--- config.mk ---
export PLATFORM = ihp-sg13g2
export DESIGN_NAME = mem_port_arbiter
export DESIGN_NICKNAME = d
export VERILOG_FILES = /design/src/rtl/mem_port_arbiter.sv
export SDC_FILE = /design/constraint.sdc
export NUM_CORES = 1
export LEC_CHECK = 0
export BUFFER_PORTS_ARGS = -buffer_cell sg13g2_buf_2
export CORE_ASPECT_RATIO = 0.7
export CORE_UTILIZATION = 51
export DETAILED_ROUTE_END_ITERATION = 10
export GPL_ROUTABILITY_DRIVEN = 1
export MAX_ROUTING_LAYER = Metal4
export PLACE_DENSITY = 0.84
export REMOVE_ABC_BUFFERS = 1
export SYNTH_ARGS = -nofsm -noshare
export SYNTH_HDL_FRONTEND = slang
export SYNTH_SLANG_ARGS = --single-unit
--- constraint.sdc ---
create_clock -name clk -period 1.1 [get_ports clk]
set_input_delay 0.165 -clock clk [delete_from_list [all_inputs] [get_ports clk]]
set_output_delay 0.165 -clock clk [all_outputs]
set_load 0.05 [all_outputs]
--- src/rtl/mem_port_arbiter.sv ---
// mem_port_arbiter
//   Arbitrates the CPU instruction port (imem_*) and data port (dmem_*) onto
//   a single downstream L2 port (l2_*). Each serviced request gets exactly one
//   single-cycle *_resp pulse carrying the read data (0 for writes and
//   timeouts).
// Ports
//   clk, rst_n              clock, synchronous active-low reset
//   imem_* / dmem_*         requester ports: address, wdata, read, write,
//                           byte_enable in; rdata, resp out
//   l2_*                    registered downstream request, rdata/resp back
//   timeout_err             sticky watchdog flag, cleared only by reset
module mem_port_arbiter #(
    parameter int ADDR_W  = 16,
    parameter int DATA_W  = 16,
    parameter int TIMEOUT = 255
) (
    input  logic              clk,
    input  logic              rst_n,
    input  logic [ADDR_W-1:0] imem_address,
    input  logic [DATA_W-1:0] imem_wdata,
    input  logic              imem_read,
    input  logic              imem_write,
    input  logic [1:0]        imem_byte_enable,
    output logic [DATA_W-1:0] imem_rdata,
    output logic              imem_resp,
    input  logic [ADDR_W-1:0] dmem_address,
    input  logic [DATA_W-1:0] dmem_wdata,
    input  logic              dmem_read,
    input  logic              dmem_write,
    input  logic [1:0]        dmem_byte_enable,
    output logic [DATA_W-1:0] dmem_rdata,
    output logic              dmem_resp,
    output logic [ADDR_W-1:0] l2_address,
    output logic [DATA_W-1:0] l2_wdata,
    output logic              l2_read,
    output logic              l2_write,
    output logic [1:0]        l2_byte_enable,
    input  logic [DATA_W-1:0] l2_rdata,
    input  logic              l2_resp,
    output logic              timeout_err
);

    typedef enum logic [1:0] {IDLE, BUSY, RESP} state_t;

    localparam int CNT_W = (TIMEOUT > 1) ? $clog2(TIMEOUT + 1) : 1;
    localparam logic [CNT_W-1:0] TO_VAL = CNT_W'(TIMEOUT);

    state_t            state, next_state;
    logic              grant_d;     // 1 = data port owns the current transaction
    logic              last_d;      // round-robin history: 1 = data won last contention
    logic [CNT_W-1:0]  wd_cnt;

    logic              pend_i, pend_d, sel_d, timed_out;
    logic [ADDR_W-1:0] req_addr;
    logic [DATA_W-1:0] req_wdata;
    logic              req_wr;
    logic [1:0]        req_be;
    logic [DATA_W-1:0] ret_data;

    assign pend_i = imem_read | imem_write;
    assign pend_d = dmem_read | dmem_write;
    // Under contention, the port that did not win last time gets the grant.
    assign sel_d  = pend_d & (~pend_i | ~last_d);

    assign req_addr  = sel_d ? dmem_address : imem_address;
    assign req_wdata = sel_d ? dmem_wdata   : imem_wdata;
    assign req_wr    = sel_d ? dmem_write   : imem_write;
    assign req_be    = sel_d ? dmem_byte_enable : imem_byte_enable;

    assign timed_out = (TIMEOUT != 0) && (wd_cnt >= TO_VAL);
    // Writes and watchdog expiries hand back zero.
    assign ret_data  = (l2_resp && !l2_write) ? l2_rdata : '0;

    // State register
    always_ff @(posedge clk) begin
        if (!rst_n) state <= IDLE;
        else        state <= next_state;
    end

    // Next-state logic
    always_comb begin
        next_state = state;
        case (state)
            IDLE:    if (pend_i || pend_d)     next_state = BUSY;
            BUSY:    if (l2_resp || timed_out) next_state = RESP;
            RESP:    next_state = IDLE;
            default: next_state = IDLE;
        endcase
    end

    // Outputs: the completion pulse lives exactly in RESP.
    always_comb begin
        imem_resp = 1'b0;
        dmem_resp = 1'b0;
        if (state == RESP) begin
            imem_resp = ~grant_d;
            dmem_resp = grant_d;
        end
    end

    // Datapath: latched request, returned data, watchdog.
    always_ff @(posedge clk) begin
        if (!rst_n) begin
            grant_d        <= 1'b0;
            last_d         <= 1'b0;
            wd_cnt         <= '0;
            l2_address     <= '0;
            l2_wdata       <= '0;
            l2_read        <= 1'b0;
            l2_write       <= 1'b0;
            l2_byte_enable <= 2'b00;
            imem_rdata     <= '0;
            dmem_rdata     <= '0;
            timeout_err    <= 1'b0;
        end else begin
            case (state)
                IDLE: begin
                    if (pend_i || pend_d) begin
                        grant_d        <= sel_d;
                        if (pend_i && pend_d) last_d <= sel_d;
                        wd_cnt         <= '0;
                        l2_address     <= req_addr;
                        l2_wdata       <= req_wdata;
                        // Write wins when both strobes are up; reads fetch the full word.
                        l2_write       <= req_wr;
                        l2_read        <= ~req_wr;
                        l2_byte_enable <= req_wr ? req_be : 2'b11;
                    end
                end
                BUSY: begin
                    if (wd_cnt != '1) wd_cnt <= wd_cnt + 1'b1;
                    if (l2_resp || timed_out) begin
                        l2_read  <= 1'b0;
                        l2_write <= 1'b0;
                        if (!l2_resp) timeout_err <= 1'b1;
                        if (grant_d) dmem_rdata <= ret_data;
                        else         imem_rdata <= ret_data;
                    end
                end
                default: ;
            endcase
        end
    end

endmodule

==> flow_summary_export.csv <==
group,metric,value,unit
sta,hold_violations,0,
pwr,combPwrFrac,16.0,%
clock_tree,root_buffer,"buf_8",
critical_path,crit_required,1.27,ns
clock_tree,clock_latency,0.29,ns
critical_path,rr_worst_depth,5,
sta,fin_crit_sh,97.3,%
synthesis,syn_inst,441,
placement,io_buffers,161,
pwr,peakVddDrop,26700,µV
min_path,holdPathStages,3,
global_route,first_global_vias,4474,
critical_path,worstPathArrival,1.24,ns
sta,fin_crit,1.07,ns
floorplanning,die_w,181,µm
synthesis,synth.ff_latch_count,81,
clock_tree,cts_tree,"built",
clock_tree,cts.sinks,81,
pwr,p_leak,299,nW
min_path,hp-start,"l2_rdata[5]",
detailed_routing,avgRoutedWirePerCell,25.4,µm
critical_path,crit_slowest_cell,"dfrbpq_1",
global_route,grt_max_degree,17,
synthesis,yosys.area.top_type_share,51.8,%
floorplanning,rows,26,
sta,slew_headroom,86.8,%
synthesis,syn_area,7660,µm²
floorplanning,pin_count,162,
critical_path,r2r_start,"state[0]",
finish,fin_area,10900,µm²
critical_path,timing.rr.end,"dmem_rdata[13]",
detailed_routing,ant_nets,0,
floorplanning,dieArea,25000,µm²
sta,worst_pin_slew,0.332,ns
finish,layout.nets,836,
synthesis,avgSynthCellArea,17.4,µm²
critical_path,cp-end-kind,"flop",
critical_path,critPathMaxStageDelay,0.24,ns
sta,drv_fanout,1,
sta,fin_skew,0.0100,ns
min_path,min_path_type,"input pin to flop",
floorplanning,initial_core_util,53.4,%
floorplanning,tap-cell-count,0,
global_route,grt_use_metal4,0.360,%
detailed_routing,num_vias,4329,
global_route,track_usage,14.1,%
synthesis,yosysWarnings,1,
placement,hpwl,15700,µm
pwr,p_int,7.00,mW
global_route,top_usage_layer,"Metal2",
placement,dpl_cell_area,9990,µm²
sta,rsz0062_at_grt,"true",
min_path,whs_endpoint,"dmem_rdata[5]",
synthesis,yosys-top-cells-area,"dfrbpq_1 52%, a21oi_1 9.1%, o21ai_1 9.1%, a21oi_2 5.9%, and3_1 5.5%",
critical_path,crit_path_cell_trace,"nor2b_2 > and2_1 > buf_2 > nand3_1 > a21oi_1",
outcome,violations,"max-fanout violations",
pwr,switching_share,22.2,%
finish,area_growth_syn_to_layout,42.9,%
global_route,antenna_found_initial,0,
detailed_routing,drtPass1Iterations,4,
sta,drv_slew,0,
critical_path,critical_path.max_fanout,7,
finish,drive_above_1_share,34.4,%
critical_path,worstSetupStartpointType,"flop",
clock_tree,numCtsBuffers,17,
floorplanning,core,14300,µm²
pwr,power.density,822,nW/µm²
detailed_routing,drt_iter0_drc,328,
floorplanning,die_y,138,µm
critical_path,critPathKind,"flop to flop",
global_route,use_metal3,14.2,%
outcome,status,"finished with violations",
sta,setup_viol,0,
clock_tree,clock_path_buffers,2,
pwr,seqPwrFrac,48.5,%
synthesis,yosysTopAreaCell,"dfrbpq_1",
detailed_routing,drt-total-wl,19300,µm
sta,max_freq,0.935,GHz
synthesis,ys_seq_area_share,51.8,%
synthesis,post_synth_num_cell_types,34,
placement,gp_congestion,0.689,
run,cap_violations,0,
critical_path,r2r_setup_slack,0.03,ns
pwr,total_power,9.01,mW
global_route,grt_pass1_wl,29700,µm
clock_tree,htree_levels,4,
global_route,use_metal2,27.7,%
pwr,clkPwrFrac,35.5,%
detailed_routing,detail_route.vias_per_cell,5.71,
clock_tree,clk_pin_slew_worst_paths,0.03,ns
finish,n_antenna_cell,0,
clock_tree,hold_buffers,0,
detailed_routing,route.detailed.drc,0,
global_route,grt.overflow.total,0,
pwr,switching_power,2.00,mW
-- timing repair --
| item | in CTS | in global routing |
|---|---|---|
| pin swaps | 0 | 4 |
| setup endpoints to repair | 2 | 41 |
| resized for setup | 6 | 20 |
| setup buffers | 0 | 4 |
-- metal layers --
metal   vias to the layer above  wire, µm
Metal1                     2202         -
Metal5                        -         0
Metal4                        0       870
Metal2                     1982     11100
Metal3                      145      7330
-- cells in the final DEF (no fill, tap or decap), drive strengths merged, types with 6 or more instances in the layout --
cell type / instances
buf: 260
a21oi: 108
tiehi: 81
dfrbpq: 81
o21ai: 77
nand3: 38
and3: 33
inv: 22
nor2: 10
nand2: 7
and2: 6
nor3: 6
-- cell usage after synthesis --
| library cell | number |
|---|---|
| a21o_1 | 1 |
| a21oi_1 | 77 |
| a21oi_2 | 31 |
| a221oi_1 | 1 |
| a22oi_1 | 3 |
| and2_1 | 6 |
| and3_1 | 33 |
| and4_1 | 3 |
| buf_1 | 15 |
| buf_2 | 12 |
| buf_4 | 6 |
| buf_8 | 5 |
| dfrbpq_1 | 81 |
| inv_1 | 7 |
| mux2_1 | 2 |
| nand2_1 | 4 |
| nand2_2 | 3 |
| nand2b_1 | 2 |
| nand2b_2 | 1 |
| nand3_1 | 38 |
| nand3b_1 | 1 |
| nand4_1 | 1 |
| nor2_1 | 8 |
| nor2_2 | 2 |
| nor2b_1 | 4 |
| nor2b_2 | 1 |
| nor3_1 | 6 |
| nor4_2 | 1 |
| o21ai_1 | 77 |
| or2_1 | 3 |
| or3_1 | 2 |
| or4_1 | 2 |
| tiehi | 1 |
| xor2_1 | 1 |
-- cell type report --
cell class / count / area [µm²]
inverters: 7 / 38.1
clock inverters: 15 / 81.6
flip-flops and latches: 81 / 3980
repair buffers: 243 / 2280
multi-input cells: 314 / 3240
fillers: 612 / 3390
tie cells: 81 / 588
clock buffers: 17 / 749
-- flip-flops by register name, summed over array words and instances, names as in the netlist --
register        cells
dmem_rdata         16
grant_d             1
imem_rdata         16
l2_address         16
l2_byte_enable      2
l2_read             1
l2_wdata           16
l2_write            1
last_d              1
state               2
timeout_err         1
wd_cnt              8
-- per-stage QoR --
stage / util (%) / worst slack (ns) / hold slack, ns / instances / TNS (ns)
final: 76.4 / 0.0300 / 0.0536 / 758 / 0
after CTS: 75.6 / -0.00347 / 0.0421 / 754 / -0.00551
after global routing: 76.4 / -0.0169 / 0.0410 / 758 / -0.0271
after global placement: 69.6 / 0.0505 / 0.278 / 722 / 0
after floorplan: - / -1.03 / 0.252 / 483 / -42.98
after detailed placement: 69.6 / -0.00875 / 0.297 / 722 / -0.00875
-- how the worst max path moves through the flow --
stage	end	cells past startpoint	slack (ns)	from
after floorplan	l2_wdata[0]	4	-1.03	imem_write
after global placement	dmem_rdata[7]	5	0.05	wd_cnt[4]
after detailed placement	l2_wdata[4]	8	-0.009	imem_write
after CTS	state[0]	5	-0.003	state[0]
after global routing	imem_rdata[6]	5	-0.02	wd_cnt[4]
final	dmem_rdata[13]	5	0.03	state[0]
-- power groups by stage --
stage | clock network, mW | logic, mW | registers, mW
2_1_floorplan | 0 | 0.475 | 4.70
3_3_place_gp | 0 | 1.36 | 4.39
3_5_place_dp | 0 | 1.39 | 4.40
4_1_cts | 3.22 | 1.41 | 4.37
5_1_grt | 3.35 | 1.54 | 4.38
6_report | 3.19 | 1.44 | 4.37
-- cells by family after synthesis --
logic type      count (synthesis)  synth area share [%]
flops                          81                  51.8
xor+xnor                        1                 0.189
other cells                     1                0.0947
simple gates                  121                  16.5
mux                             2                 0.474
compound gates                190                  24.9
buf+inv                        45                  6.02
-- worst max-delay path, delay by kind of cell (launching register included) --
kind                   cells  cell delay, ns
and+or+nand+nor            3            0.47
DFF                        1            0.24
buffers and inverters      1            0.14
AOI/OAI and AO/OA          1            0.09
No activity file was read; power rests on OpenSTA's default activity.
